**src/rtl/vga_pkg.sv**
```systemverilog
// Shared VGA definitions: default active area, colour width, sync polarity,
// packed RGB type and the box movement direction type.
package vga_pkg;

    localparam int H_ACTIVE_DEF = 640;
    localparam int V_ACTIVE_DEF = 480;
    localparam int COLOR_W      = 4;
    localparam int RGB_W        = 3 * COLOR_W;
    localparam int CNT_W        = 10;
    localparam int BCNT_W       = 8;

    localparam logic SYNC_ACTIVE = 1'b0;
    localparam logic SYNC_IDLE   = 1'b1;

    typedef logic [RGB_W-1:0] rgb_t;

    typedef enum logic {
        DIR_DEC = 1'b0,
        DIR_INC = 1'b1
    } dir_e;

    function automatic rgb_t rgb_gate(input logic on, input rgb_t colour);
        return on ? colour : '0;
    endfunction

endpackage

```
**src/rtl/vga_bounce_box_if.sv**
```systemverilog
// Pixel-side bundle between the VGA timing generator / pins and vga_bounce_box.
// The master drives timing and freeze, the slave returns colour, syncs and count.
interface vga_bounce_box_if;

    logic                         pix_en_i;
    logic [vga_pkg::CNT_W-1:0]    hcount_i;
    logic [vga_pkg::CNT_W-1:0]    vcount_i;
    logic                         blank_i;
    logic                         hs_i;
    logic                         vs_i;
    logic                         freeze_i;
    logic [vga_pkg::COLOR_W-1:0]  red_o;
    logic [vga_pkg::COLOR_W-1:0]  green_o;
    logic [vga_pkg::COLOR_W-1:0]  blue_o;
    logic                         hs_o;
    logic                         vs_o;
    logic [vga_pkg::BCNT_W-1:0]   bounce_cnt_o;

    modport master (
        output pix_en_i, hcount_i, vcount_i, blank_i, hs_i, vs_i, freeze_i,
        input  red_o, green_o, blue_o, hs_o, vs_o, bounce_cnt_o
    );

    modport slave (
        input  pix_en_i, hcount_i, vcount_i, blank_i, hs_i, vs_i, freeze_i,
        output red_o, green_o, blue_o, hs_o, vs_o, bounce_cnt_o
    );

endinterface

```
**src/rtl/vga_axis_bounce.sv**
```systemverilog
// One-axis box mover: steps the position once per enabled frame and reverses
// direction at the edges, clamping to [0, EXTENT-SIZE].
module vga_axis_bounce
    import vga_pkg::*;
#(
    parameter int EXTENT = H_ACTIVE_DEF,
    parameter int SIZE   = 20,
    parameter int STEP   = 1
) (
    input  logic             clk_i,
    input  logic             rst_i,
    input  logic             adv,
    output logic [CNT_W-1:0] pos,
    output logic             bounce
);

    localparam int PW = CNT_W + 1;
    localparam logic [PW-1:0]    HI_TURN = PW'(EXTENT - SIZE - STEP);
    localparam logic [PW-1:0]    LO_TURN = PW'(STEP);
    localparam logic [CNT_W-1:0] POS_MAX = CNT_W'(EXTENT - SIZE);
    localparam logic [CNT_W-1:0] STEP_V  = CNT_W'(STEP);

    logic [CNT_W-1:0] pos_q;
    logic [CNT_W-1:0] pos_nxt;
    dir_e             dir_q;
    dir_e             dir_nxt;
    logic             turn;

    always_ff @(posedge clk_i or posedge rst_i) begin
        if (rst_i) begin
            pos_q <= '0;
            dir_q <= DIR_INC;
        end else if (adv) begin
            pos_q <= pos_nxt;
            dir_q <= dir_nxt;
        end
    end

    // Thresholds are compared one bit wider so the turn test never wraps.
    always_comb begin
        pos_nxt = pos_q;
        dir_nxt = dir_q;
        turn    = 1'b0;
        if (dir_q == DIR_INC) begin
            if ({1'b0, pos_q} >= HI_TURN) begin
                pos_nxt = POS_MAX;
                dir_nxt = DIR_DEC;
                turn    = 1'b1;
            end else begin
                pos_nxt = pos_q + STEP_V;
            end
        end else begin
            if ({1'b0, pos_q} <= LO_TURN) begin
                pos_nxt = '0;
                dir_nxt = DIR_INC;
                turn    = 1'b1;
            end else begin
                pos_nxt = pos_q - STEP_V;
            end
        end
    end

    always_comb begin
        pos    = pos_q;
        bounce = adv & turn;
    end

endmodule

```
**src/rtl/vga_bounce_box.sv**
```systemverilog
// Draws a solid box that moves one step per frame and bounces off the edges,
// with hs/vs re-timed to the registered RGB. Optional outline: VGA_BOUNCE_BORDER_EN.
module vga_bounce_box
    import vga_pkg::*;
#(
    parameter int   H_ACTIVE = H_ACTIVE_DEF,
    parameter int   V_ACTIVE = V_ACTIVE_DEF,
    parameter int   BOX_W    = 20,
    parameter int   BOX_H    = 20,
    parameter int   STEP     = 1,
    parameter rgb_t BOX_RGB  = 12'hFFF
) (
    input  logic              clk_i,
    input  logic              rst_i,
    vga_bounce_box_if.slave   bus
);

    localparam int PW = CNT_W + 1;
    localparam logic [PW-1:0] BOX_W_V = PW'(BOX_W);
    localparam logic [PW-1:0] BOX_H_V = PW'(BOX_H);

    logic              vs_prev_p0;
    logic              tick;
    logic              adv;
    logic [CNT_W-1:0]  x_pos;
    logic [CNT_W-1:0]  y_pos;
    logic              bounce_x;
    logic              bounce_y;
    logic              in_x;
    logic              in_y;
    logic              pixel_on;
    rgb_t              rgb_p1;
    logic              hs_p1;
    logic              vs_p1;
    logic [BCNT_W-1:0] cnt_p1;

    // Frame tick: sync falling edge seen across two consecutive strobes.
    assign tick = bus.pix_en_i & (vs_prev_p0 == SYNC_IDLE) & (bus.vs_i == SYNC_ACTIVE);
    assign adv  = tick & ~bus.freeze_i;

    vga_axis_bounce #(
        .EXTENT (H_ACTIVE),
        .SIZE   (BOX_W),
        .STEP   (STEP)
    ) u_axis_x (
        .clk_i  (clk_i),
        .rst_i  (rst_i),
        .adv    (adv),
        .pos    (x_pos),
        .bounce (bounce_x)
    );

    vga_axis_bounce #(
        .EXTENT (V_ACTIVE),
        .SIZE   (BOX_H),
        .STEP   (STEP)
    ) u_axis_y (
        .clk_i  (clk_i),
        .rst_i  (rst_i),
        .adv    (adv),
        .pos    (y_pos),
        .bounce (bounce_y)
    );

    always_comb begin
        in_x = ({1'b0, bus.hcount_i} >= {1'b0, x_pos}) &&
               ({1'b0, bus.hcount_i} <  ({1'b0, x_pos} + BOX_W_V));
        in_y = ({1'b0, bus.vcount_i} >= {1'b0, y_pos}) &&
               ({1'b0, bus.vcount_i} <  ({1'b0, y_pos} + BOX_H_V));
    end

`ifdef VGA_BOUNCE_BORDER_EN
    localparam logic [CNT_W-1:0] H_LAST = CNT_W'(H_ACTIVE - 1);
    localparam logic [CNT_W-1:0] V_LAST = CNT_W'(V_ACTIVE - 1);
    logic border;

    always_comb begin
        border = (bus.hcount_i == '0) || (bus.hcount_i == H_LAST) ||
                 (bus.vcount_i == '0) || (bus.vcount_i == V_LAST);
        pixel_on = ~bus.blank_i & ((in_x & in_y) | border);
    end
`else
    always_comb begin
        pixel_on = ~bus.blank_i & in_x & in_y;
    end
`endif

    // Stage p1: output registers, one strobe behind the timing inputs.
    always_ff @(posedge clk_i or posedge rst_i) begin
        if (rst_i) begin
            rgb_p1     <= '0;
            hs_p1      <= SYNC_IDLE;
            vs_p1      <= SYNC_IDLE;
            vs_prev_p0 <= SYNC_IDLE;
            cnt_p1     <= '0;
        end else if (bus.pix_en_i) begin
            rgb_p1     <= rgb_gate(pixel_on, BOX_RGB);
            hs_p1      <= bus.hs_i;
            vs_p1      <= bus.vs_i;
            vs_prev_p0 <= bus.vs_i;
            if (bounce_x | bounce_y)
                cnt_p1 <= cnt_p1 + 1'b1;
        end
    end

    assign bus.red_o        = rgb_p1[3*COLOR_W-1:2*COLOR_W];
    assign bus.green_o      = rgb_p1[2*COLOR_W-1:COLOR_W];
    assign bus.blue_o       = rgb_p1[COLOR_W-1:0];
    assign bus.hs_o         = hs_p1;
    assign bus.vs_o         = vs_p1;
    assign bus.bounce_cnt_o = cnt_p1;

endmodule

```
**src/flat_wrapper.sv**
```systemverilog
// flat-port wrapper written by rule: the top's interface ports become plain ports
module vga_bounce_box_flat import vga_pkg::*;
#(
    parameter int   H_ACTIVE = H_ACTIVE_DEF,
    parameter int   V_ACTIVE = V_ACTIVE_DEF,
    parameter int   BOX_W    = 20,
    parameter int   BOX_H    = 20,
    parameter int   STEP     = 1,
    parameter rgb_t BOX_RGB  = 12'hFFF
)
  (clk_i, rst_i, bus_pix_en_i, bus_hcount_i, bus_vcount_i, bus_blank_i, bus_hs_i, bus_vs_i, bus_freeze_i, bus_red_o, bus_green_o, bus_blue_o, bus_hs_o, bus_vs_o, bus_bounce_cnt_o);
  vga_bounce_box_if bus_i ();
  input  logic clk_i;
  input  logic rst_i;
  input wire logic [$bits(bus_i.pix_en_i)-1:0] bus_pix_en_i;
  input wire logic [$bits(bus_i.hcount_i)-1:0] bus_hcount_i;
  input wire logic [$bits(bus_i.vcount_i)-1:0] bus_vcount_i;
  input wire logic [$bits(bus_i.blank_i)-1:0] bus_blank_i;
  input wire logic [$bits(bus_i.hs_i)-1:0] bus_hs_i;
  input wire logic [$bits(bus_i.vs_i)-1:0] bus_vs_i;
  input wire logic [$bits(bus_i.freeze_i)-1:0] bus_freeze_i;
  output wire logic [$bits(bus_i.red_o)-1:0] bus_red_o;
  output wire logic [$bits(bus_i.green_o)-1:0] bus_green_o;
  output wire logic [$bits(bus_i.blue_o)-1:0] bus_blue_o;
  output wire logic [$bits(bus_i.hs_o)-1:0] bus_hs_o;
  output wire logic [$bits(bus_i.vs_o)-1:0] bus_vs_o;
  output wire logic [$bits(bus_i.bounce_cnt_o)-1:0] bus_bounce_cnt_o;
  assign bus_i.pix_en_i = bus_pix_en_i;
  assign bus_i.hcount_i = bus_hcount_i;
  assign bus_i.vcount_i = bus_vcount_i;
  assign bus_i.blank_i = bus_blank_i;
  assign bus_i.hs_i = bus_hs_i;
  assign bus_i.vs_i = bus_vs_i;
  assign bus_i.freeze_i = bus_freeze_i;
  assign bus_red_o = bus_i.red_o;
  assign bus_green_o = bus_i.green_o;
  assign bus_blue_o = bus_i.blue_o;
  assign bus_hs_o = bus_i.hs_o;
  assign bus_vs_o = bus_i.vs_o;
  assign bus_bounce_cnt_o = bus_i.bounce_cnt_o;
  vga_bounce_box #(.H_ACTIVE(H_ACTIVE), .V_ACTIVE(V_ACTIVE), .BOX_W(BOX_W), .BOX_H(BOX_H), .STEP(STEP), .BOX_RGB(BOX_RGB)) u_core (.clk_i(clk_i), .rst_i(rst_i), .bus(bus_i));
endmodule
```
**config.mk**
```make
export PLATFORM = ihp-sg13g2
export DESIGN_NAME = vga_bounce_box_flat
export DESIGN_NICKNAME = d
export VERILOG_FILES = /design/src/rtl/vga_pkg.sv /design/src/rtl/vga_bounce_box_if.sv /design/src/rtl/vga_axis_bounce.sv /design/src/rtl/vga_bounce_box.sv /design/src/flat_wrapper.sv
export SDC_FILE = /design/constraint.sdc
export NUM_CORES = 1
export LEC_CHECK = 0
export BUFFER_PORTS_ARGS = -buffer_cell sg13g2_buf_1
export CELL_PAD_IN_SITES_DETAIL_PLACEMENT = 1
export CELL_PAD_IN_SITES_GLOBAL_PLACEMENT = 2
export CORE_ASPECT_RATIO = 0.6
export CORE_MARGIN = 25
export CORE_UTILIZATION = 35
export CTS_CLUSTER_DIAMETER = 30
export DETAILED_ROUTE_END_ITERATION = 8
export PLACE_DENSITY_LB_ADDON = 0.1
export SYNTH_ARGS = -nofsm -noshare
export SYNTH_HDL_FRONTEND = slang
export SYNTH_SLANG_ARGS = --single-unit
```
**constraint.sdc**
```tcl
create_clock -name clk_i -period 1.6 [get_ports clk_i]
set_input_delay 0 -clock clk_i [delete_from_list [all_inputs] [get_ports clk_i]]
set_output_delay 0 -clock clk_i [all_outputs]
set_load 0.005 [all_outputs]
```
==> results of run 1 <==
==> flip-flops by register name (all words and copies together) (netlist names) <==
name / cells
u_core.u_axis_y.dir_q: 1
u_core.u_axis_x.dir_q: 1
u_core.bus.bounce_cnt_o: 8
u_core.u_axis_x.pos: 10
u_core.u_axis_y.pos: 10
u_core.rgb_p1: 1
u_core.bus.hs_o: 1
u_core.bus.vs_o: 1
==> logic make-up (layout without fill, tap and decap cells) <==
logic type / count (synthesis) / after routing / share of synthesized area (%)
buf+inv: 74 / 147 / 11.1
simple gates: 183 / 183 / 29.9
flops: 33 / 33 / 28.6
compound gates: 144 / 144 / 25.7
mux: 2 / 2 / 1.35
xor+xnor: 13 / 13 / 3.33
==> worst reg2reg max path: cells and delay by family (launching register included) <==
kind | cells | stage delay [ns]
AOI/OAI and AO/OA | 4 | 0.41
buffers and inverters | 2 | 0.28
DFF | 1 | 0.25
muxes | 1 | 0.19
and+or+nand+nor | 2 | 0.24
==> synthesized netlist by cell type (all sizes together) <==
cell type | count | area [µm²]
and3 | 2 | 25.4
or4 | 2 | 29.0
nand2b | 23 | 220
nand2 | 40 | 305
a22oi | 8 | 86.8
nor3 | 17 | 191
dfrbpq | 33 | 1620
nor2b | 16 | 145
nand4 | 7 | 76.2
xor2 | 3 | 43.5
xnor2 | 10 | 145
and4 | 1 | 14.5
o21ai | 63 | 572
a21o | 16 | 203
inv | 27 | 149
buf | 47 | 479
nand3 | 14 | 127
nand3b | 2 | 25.4
nor4 | 6 | 87.1
or2 | 4 | 36.3
a21oi | 46 | 434
and2 | 7 | 65.3
or3 | 4 | 50.8
mux4 | 2 | 76.2
nor2 | 38 | 298
a221oi | 11 | 160
==> routing by layer <==
metal	GRT usage [%]	part of all wire, %	vias up	wire, µm
Metal1	-	-	1715	-
Metal5	0	0	-	0
Metal2	12.7	44	1590	6500
Metal3	12.9	55	39	8190
Metal4	0	1.0	0	148
==> layout by cell type (no fill, tap or decap), types with 3 or more instances in the layout <==
| master | n |
|---|---|
| buf_1 | 92 |
| o21ai_1 | 63 |
| a21oi_1 | 41 |
| nand2_1 | 36 |
| inv_1 | 32 |
| nor2_1 | 30 |
| dfrbpq_1 | 28 |
| nand2b_1 | 21 |
| a21o_1 | 16 |
| nor2b_1 | 16 |
| nand3_1 | 14 |
| nor3_1 | 11 |
| a221oi_1 | 11 |
| xnor2_1 | 10 |
| buf_2 | 10 |
| buf_8 | 9 |
| nor2_2 | 8 |
| a22oi_1 | 8 |
| nand4_1 | 7 |
| nor3_2 | 6 |
| and2_1 | 6 |
| a21oi_2 | 5 |
| dfrbpq_2 | 5 |
| or3_1 | 4 |
| nand2_2 | 4 |
| or2_1 | 4 |
| nor4_1 | 4 |
| xor2_1 | 3 |
==> power groups by stage <==
stage / clock [µW] / combinational [µW] / sequential (µW)
after floorplan: 0 / 833 / 1300
after global placement: 0 / 892 / 1380
after global routing: 757 / 1050 / 1410
after CTS: 716 / 905 / 1380
after detailed placement: 0 / 898 / 1390
final: 704 / 929 / 1390
==> timing repair <==
item,CTS,global route
endpoints found under the setup margin,0,10
endpoints found under the hold margin,1,0
setup buffers,0,5
gates resized for setup,0,14
hold buffers,1,0
==> metrics by stage <==
stage	std cells	setup WS, ns	cell area (µm²)	setup TNS [ns]	util (%)
6_report	522	0.116	6260	0	40.4
5_1_grt	522	-0.00536	6260	-0.00536	40.4
4_1_cts	517	0.0344	6180	0	39.9
3_5_place_dp	500	0.0485	5910	0	38.2
3_3_place_gp	500	0.0654	5910	0	38.2
2_1_floorplan	449	0.313	5660	0	-
==> layout make-up <==
| type | count | area, µm² |
|---|---|---|
| Clock buffer | 9 | 212 |
| Clock inverter | 7 | 38.1 |
| Fill cell | 1190 | 9210 |
| Inverter | 27 | 151 |
| Multi-Input combinational cell | 342 | 3440 |
| Sequential cell | 33 | 1630 |
| Timing Repair Buffer | 104 | 789 |
==> path summary, 6_finish.rpt <==
kind	from	to	slack [ns]
min	bus_pix_en_i	u_core.bus.vs_o	0.06
max in group asynchronous	rst_i	u_core.u_axis_x.pos[3]	0.99
max	u_core.u_axis_y.pos[0]	u_core.u_axis_y.pos[2]	0.12
min reg2reg	u_core.bus.bounce_cnt_o[7]	u_core.bus.bounce_cnt_o[7]	0.28
min in group asynchronous	rst_i	u_core.bus.hs_o	0.25
max reg2reg	u_core.u_axis_y.pos[0]	u_core.u_axis_y.pos[2]	0.12
==> results.yml, run 1 <==
synth:
  synth_cells: 449
  yosysSeqAreaShare_pct: 28.6
  synth.net_count: 476
  ys_ff_latch: 33
  syn_area_um2: 5660
  avgSynthCellArea_um2: 12.6
  synth_warnings: 1
  synth.distinct_cells: 38
power:
  clockPowerShare_pct: 23.3
  p_int_uw: 2060
  leakagePower_uw: 0.546
  sw_frac_of_total_pct: 31.8
  power_uw: 3020
  p_per_area_nw_per_um2: 483
  vdd_drop_max_uv: 5040
  p_sw_uw: 963
  seqPwrFrac_pct: 46.0
  comb_power_share_pct: 30.7
routing:
  drtIter0Drc: 163
  via_per_inst: 6.41
  wl_per_cell_um: 28.4
  drc: 0
  vias: 3344
  routed_wl_um: 14800
  antenna_left: 0
  first_pass_iters: 6
clock_network:
  clkSlewWorstSetupHoldPaths_ns: 0.03
  cts_buffers: 9
  clkSinkCount: 33
  cts.root.buffer_cell: "buf_8"
  clk_latency_ns: 0.18
  ctsLongestPathBuffers: 2
  htreeDepth: 3
  cts_tree: "built"
critical_path:
  worst-path-stages: 9
  path_delay_family: "compound AO/OA/AOI/OAI gates"
  required_ns: 1.65
  crit_chain: "buf_2, a21oi_1, o21ai_1, a21oi_2, buf_1, and2_1, mux4_1, or3_1, o21ai_1"
  ff2ff_path_depth: 9
  critical_path_buf_inv_count: 2
  worst-path-max-fanout: 7
  cp_slowest_cell: "dfrbpq_1"
  slowest_delay_ns: 0.25
  path_common_cell: "o21ai_1"
  endpoint_kind: "register"
  start_kind: "register"
  critPathKind: "reg -> reg"
  arrival_ns: 1.53
final_layout:
  areaGrowthSynthToFinish_pct: 10.5
  drive_gt1_share_pct: 10.5
  nets: 544
  num_antenna_cells: 0
grt:
  grt_pass1_vias: 3614
  antenna_found_initial: 0
  overflow: 0
  track_usage_pct: 6.43
  grt_max_degree: 9
  grt_first_pass_wirelength_um: 23400
timing:
  finClkSkew_ns: 0.00419
  hold_ws_ns: 0.0626
  fanout_violations: 0
  relSlewSlack_pct: 87.6
  drv_slew: 0
  timing.fmax_mhz: 674
  hold_viol: 0
  min_period_over_period_pct: 92.8
  setup_violations: 0
  worst_slew_pin_slew_ns: 0.312
  period_needed_ns: 1.48
floorplan:
  die_h_um: 148
  core_um2: 15500
  rows: 25
  die_x_um: 214
  nWellTaps: 0
  io_pins: 49
  die_area_um2: 31800
  initial_core_util_pct: 36.6
place:
  gp_congestion: 0.512
  port_buffers: 48
  dp_hpwl_um: 12200
status:
  status: "finished clean"
worst_hold_path:
  whs_path_depth: 3
  worstHoldPathType: "in -> reg"
job:
  max_cap_viol_count: 0
No activity file was read; power rests on OpenSTA's default activity.
==> run 2, diff against run 1 <==
--- a/config.mk
+++ b/config.mk
@@ -10,7 +10,7 @@
 export CELL_PAD_IN_SITES_GLOBAL_PLACEMENT = 2
 export CORE_ASPECT_RATIO = 0.6
 export CORE_MARGIN = 25
-export CORE_UTILIZATION = 35
+export CORE_UTILIZATION = 36
 export CTS_CLUSTER_DIAMETER = 30
 export DETAILED_ROUTE_END_ITERATION = 8
 export PLACE_DENSITY_LB_ADDON = 0.1
==> results.yml, run 2 (synthesis gave the netlist of run 1 again) <==
status:
  status: "finished clean"
place:
  place_area_um2: 5890
  port_buffers: 48
  dp_hpwl_um: 11700
  gp_congestion: 0.568
grt:
  grt_max_degree: 9
  grt_first_pass_wirelength_um: 22100
  antenna_found_initial: 0
  overflow: 0
  grt_pass1_vias: 3555
  track_usage_pct: 6.09
final_layout:
  num_antenna_cells: 0
  layout_common_cells: "buf_1 (92), o21ai_1 (63), a21oi_1 (43)"
  final_common_cell: "buf_1"
  nets: 539
  utilization_pct: 40.6
  fin_area_um2: 6190
  areaGrowthSynthToFinish_pct: 9.33
  drive_gt1_share_pct: 7.93
floorplan:
  die_h_um: 147
  io_pins: 49
  initial_core_util_pct: 37.1
  die_x_um: 212
  die_area_um2: 31200
  nWellTaps: 0
  core_um2: 15200
  rows: 25
worst_hold_path:
  worstHoldPathType: "in -> reg"
  whs_path_depth: 3
  worstHoldStart: "bus_vs_i"
  min_to: "u_core.bus.vs_o"
timing:
  hold_viol: 0
  setup-tns-final_ns: 0
  rsz0062_at_grt: "yes"
  drv_slew: 0
  finClkSkew_ns: 0.00322
  setup_violations: 0
  min_period_over_period_pct: 92.1
  worst_slew_pin_slew_ns: 0.314
  timing.fmax_mhz: 678
  period_needed_ns: 1.47
  fanout_violations: 0
  relSlewSlack_pct: 87.5
critical_path:
  critPathKind: "reg -> reg"
  critical_path_buf_inv_count: 1
  crit_chain: "buf_1, nor2b_1, o21ai_1, nand3_1, a21oi_1, a21o_1, a21oi_1, nor4_2, a21o_1"
  start_kind: "register"
  ff2ff_path_depth: 9
  cp_slowest_cell: "dfrbpq_2"
  worst-path-max-fanout: 8
  endpoint_kind: "register"
  r2r_end: "u_core.rgb_p1[10]"
  path_delay_family: "compound AO/OA/AOI/OAI gates"
  arrival_ns: 1.53
  r2r_start: "u_core.u_axis_y.pos[6]"
  required_ns: 1.66
  rrSetupSlack_ns: 0.13
  slowest_delay_ns: 0.25
power:
  power_uw: 2990
  leakagePower_uw: 0.536
  p_per_area_nw_per_um2: 484
  vdd_drop_max_uv: 5490
routing:
  wl_per_cell_um: 27.2
  drc: 0
  via_per_inst: 6.27
  first_pass_iters: 4
  vias: 3244
  routed_wl_um: 14100
  drtIter0Drc: 207
  antenna_left: 0
clock_network:
  cts_buffers: 9
  htreeDepth: 3
  ctsLongestPathBuffers: 2
  clkSlewWorstSetupHoldPaths_ns: 0.03
  clkSinkCount: 33
  cts_tree: "built"
  cts.root.buffer_cell: "buf_8"
  clk_latency_ns: 0.17
job:
  max_cap_viol_count: 0
[run 2: cell count changes in the layout (fill, tap and decap cells not counted), sizes merged]
cell  previous run  this run
buf            112       107
[run 2: how the worst max path moves through the flow]
stage | depth (start not counted) | from | slack (ns) | to
after floorplan | 9 | u_core.u_axis_y.pos[3] | 0.31 | u_core.bus.bounce_cnt_o[7]
after global placement | 9 | u_core.u_axis_y.pos[6] | 0.15 | u_core.rgb_p1[10]
after detailed placement | 9 | u_core.u_axis_y.pos[6] | 0.10 | u_core.rgb_p1[10]
after CTS | 9 | u_core.u_axis_y.pos[6] | 0.08 | u_core.rgb_p1[10]
after global routing | 8 | u_core.u_axis_x.pos[0] | -0.006 | u_core.rgb_p1[10]
final | 9 | u_core.u_axis_y.pos[6] | 0.13 | u_core.rgb_p1[10]
[run 2: report_power, final]
part / internal (µW) / switching [µW]
Sequential: 1270 / 136
Combinational: 370 / 526
Clock: 426 / 271
[run 2: routing by layer]
| metal | vias to the layer above | GRT usage, % | routed length [µm] |
|---|---|---|---|
| Metal5 | - | 0 | 10 |
| Metal4 | 4 | 0 | 89 |
| Metal3 | 27 | 12.5 | 8040 |
| Metal2 | 1512 | 11.7 | 5920 |
| Metal1 | 1701 | - | - |
[run 2: tightest hold or removal path: cells and delay by family]
kind / cells / cell delay (ns)
and+or+nand+nor: 1 / 0.10
buffers and inverters: 1 / 0.05
AOI/OAI and AO/OA: 1 / 0.05
[run 2: through the flow]
step	hold slack, ns	cells	worst slack, ns
after floorplan	0.0719	449	0.313
after global placement	0.142	497	0.146
after detailed placement	0.142	497	0.103
after CTS	0.0516	514	0.0834
after global routing	0.0718	517	-0.00594
final	0.0665	517	0.126
[run 2: repair_timing]
item,in CTS,in global routing
gates resized for setup,0,4
setup endpoints to repair,0,3
hold buffers,1,0
setup buffers,0,3
hold endpoints to repair,1,0
[run 2: layout make-up]
cell class	instances	area (µm²)
inverters	27	149
multi-input cells	342	3410
clock inverters	7	38.1
fillers	1167	9050
clock buffers	9	212
flip-flops and latches	33	1620
repair buffers	99	753
==> run 3, diff against run 2 <==
--- a/config.mk
+++ b/config.mk
@@ -10,7 +10,8 @@
 export CELL_PAD_IN_SITES_GLOBAL_PLACEMENT = 2
 export CORE_ASPECT_RATIO = 0.6
 export CORE_MARGIN = 25
-export CORE_UTILIZATION = 36
+export CORE_UTILIZATION = 37
+export CTS_BUF_LIST = sg13g2_buf_8
 export CTS_CLUSTER_DIAMETER = 30
 export DETAILED_ROUTE_END_ITERATION = 8
 export PLACE_DENSITY_LB_ADDON = 0.1
==> results.yml, run 3 (synthesis gave the netlist of run 1 again) <==
timing:
  drv_slew: 0
  hold_viol: 0
  timing.fmax_mhz: 664
  hold_ws_ns: 0.0696
  finClkSkew_ns: 0.00298
  relSlewSlack_pct: 87.4
  period_needed_ns: 1.51
  worst_slew_pin_slew_ns: 0.316
  min_period_over_period_pct: 94.1
  setup_violations: 0
  setup-tns-final_ns: 0
  fanout_violations: 0
  rsz0062_at_grt: "no"
power:
  vdd_drop_max_uv: 3880
  leakagePower_uw: 0.483
  p_per_area_nw_per_um2: 481
grt:
  overflow: 0
  antenna_found_initial: 0
  grt_pass1_vias: 3692
  grt_first_pass_wirelength_um: 23400
  grt_max_degree: 9
  track_usage_pct: 6.47
clock_network:
  cts_buffers: 9
  clkSlewWorstSetupHoldPaths_ns: 0.03
  ctsLongestPathBuffers: 2
  clk_latency_ns: 0.17
  cts.root.buffer_cell: "buf_8"
  htreeDepth: 3
  cts_tree: "built"
  clkSinkCount: 33
floorplan:
  core_um2: 14400
  die_h_um: 146
  io_pins: 49
  rows: 24
  nWellTaps: 0
  die_area_um2: 30600
  initial_core_util_pct: 39.3
  die_x_um: 210
routing:
  vias: 3310
  routed_wl_um: 14500
  drtIter0Drc: 197
  antenna_left: 0
  via_per_inst: 6.33
  wl_per_cell_um: 27.8
  first_pass_iters: 4
  drc: 0
final_layout:
  final_common_cell: "buf_1"
  num_antenna_cells: 0
  layout_common_cells: "buf_1 (100), o21ai_1 (63), a21oi_1 (43)"
  drive_gt1_share_pct: 8.03
  nFillCells: 1102
  areaGrowthSynthToFinish_pct: 10.1
  nets: 545
critical_path:
  worst-path-max-fanout: 5
  endpoint_kind: "register"
  r2r_start: "u_core.u_axis_x.pos[2]"
  start_kind: "register"
  required_ns: 1.65
  arrival_ns: 1.56
  ff2ff_path_depth: 9
  critPathKind: "reg -> reg"
  critPathLaunch: "u_core.u_axis_x.pos[2]"
place:
  dp_hpwl_um: 12100
  gp_congestion: 0.520
  port_buffers: 48
status:
  status: "finished clean"
worst_hold_path:
  worstHoldPathType: "in -> reg"
  whs_path_depth: 2
  worstHoldStart: "bus_pix_en_i"
job:
  max_cap_viol_count: 0
run 3: cell types whose count changed in the layout (fill, tap and decap cells not counted):
cell,change
dfrbpq_2,+1
buf_1,+8
dfrbpq_1,-1
buf_2,-1
buf_8,-1
nor4_1,-1
nor2_2,+1
nor2_1,-1
nor4_2,+1
run 3: metal layers:
metal   GRT usage, %  wire, µm  up-vias  share of wire, %
Metal2          12.2      6150     1569                42
Metal3          13.5      8310       24                57
Metal1             -         -     1717                 -
Metal4             0        90        0              0.62
Metal5             0         0        -                 0
run 3: path summary, 6_finish.rpt:
path | end | slack (ns)
min in group asynchronous | u_core.u_axis_y.pos[5] | 0.22
max in group asynchronous | u_core.bus.bounce_cnt_o[0] | 0.99
worst min-delay path | u_core.bus.hs_o | 0.07
worst max-delay path | u_core.u_axis_x.pos[8] | 0.09
worst min register to register | u_core.bus.bounce_cnt_o[7] | 0.28
worst max register to register | u_core.u_axis_x.pos[8] | 0.09
run 3: timing repair:
action	in CTS	in global routing
setup buffers	0	0
endpoints found under the hold margin	1	0
endpoints found under the setup margin	0	2
gates resized for setup	0	6
hold buffers	1	0
run 3: critical path, cell delays in order, from the launching register on:
cell and delay (ns):
dfrbpq_1 0.22, buf_1 0.15, nand3_1 0.17, nor2_2 0.15
nand2_2 0.11, nor2_2 0.13, nand2_1 0.12, a221oi_1 0.17
nand2b_1 0.10, o21ai_1 0.05
run 3: where the power goes:
part	switching (µW)	internal (µW)
combinational	565	356
sequential	125	1270
clock	261	426
total	951	2050
run 3: area by class of cell:
cell class                 count  area (µm²)  share of cell area (%)
multi-input combinational    342        3430                    55.1
inverter                      27         149                    2.39
timing repair buffer         105         778                    12.5
clock buffer                   9         212                    3.41
sequential                    33        1620                    26.0
clock inverter                 7        38.1                   0.612
run 3: stage by stage:
stage	instances	cell area, µm²	utilization (%)	power, µW	setup slack, ns
6_report	523	6230	43.2	3000	0.0949
5_1_grt	523	6230	43.2	3190	0.00310
4_1_cts	523	6210	43.1	2990	0.0777
3_5_place_dp	506	5940	41.2	2290	0.0923
3_3_place_gp	506	5940	41.2	2290	0.128
2_1_floorplan	449	5660	-	2140	0.313
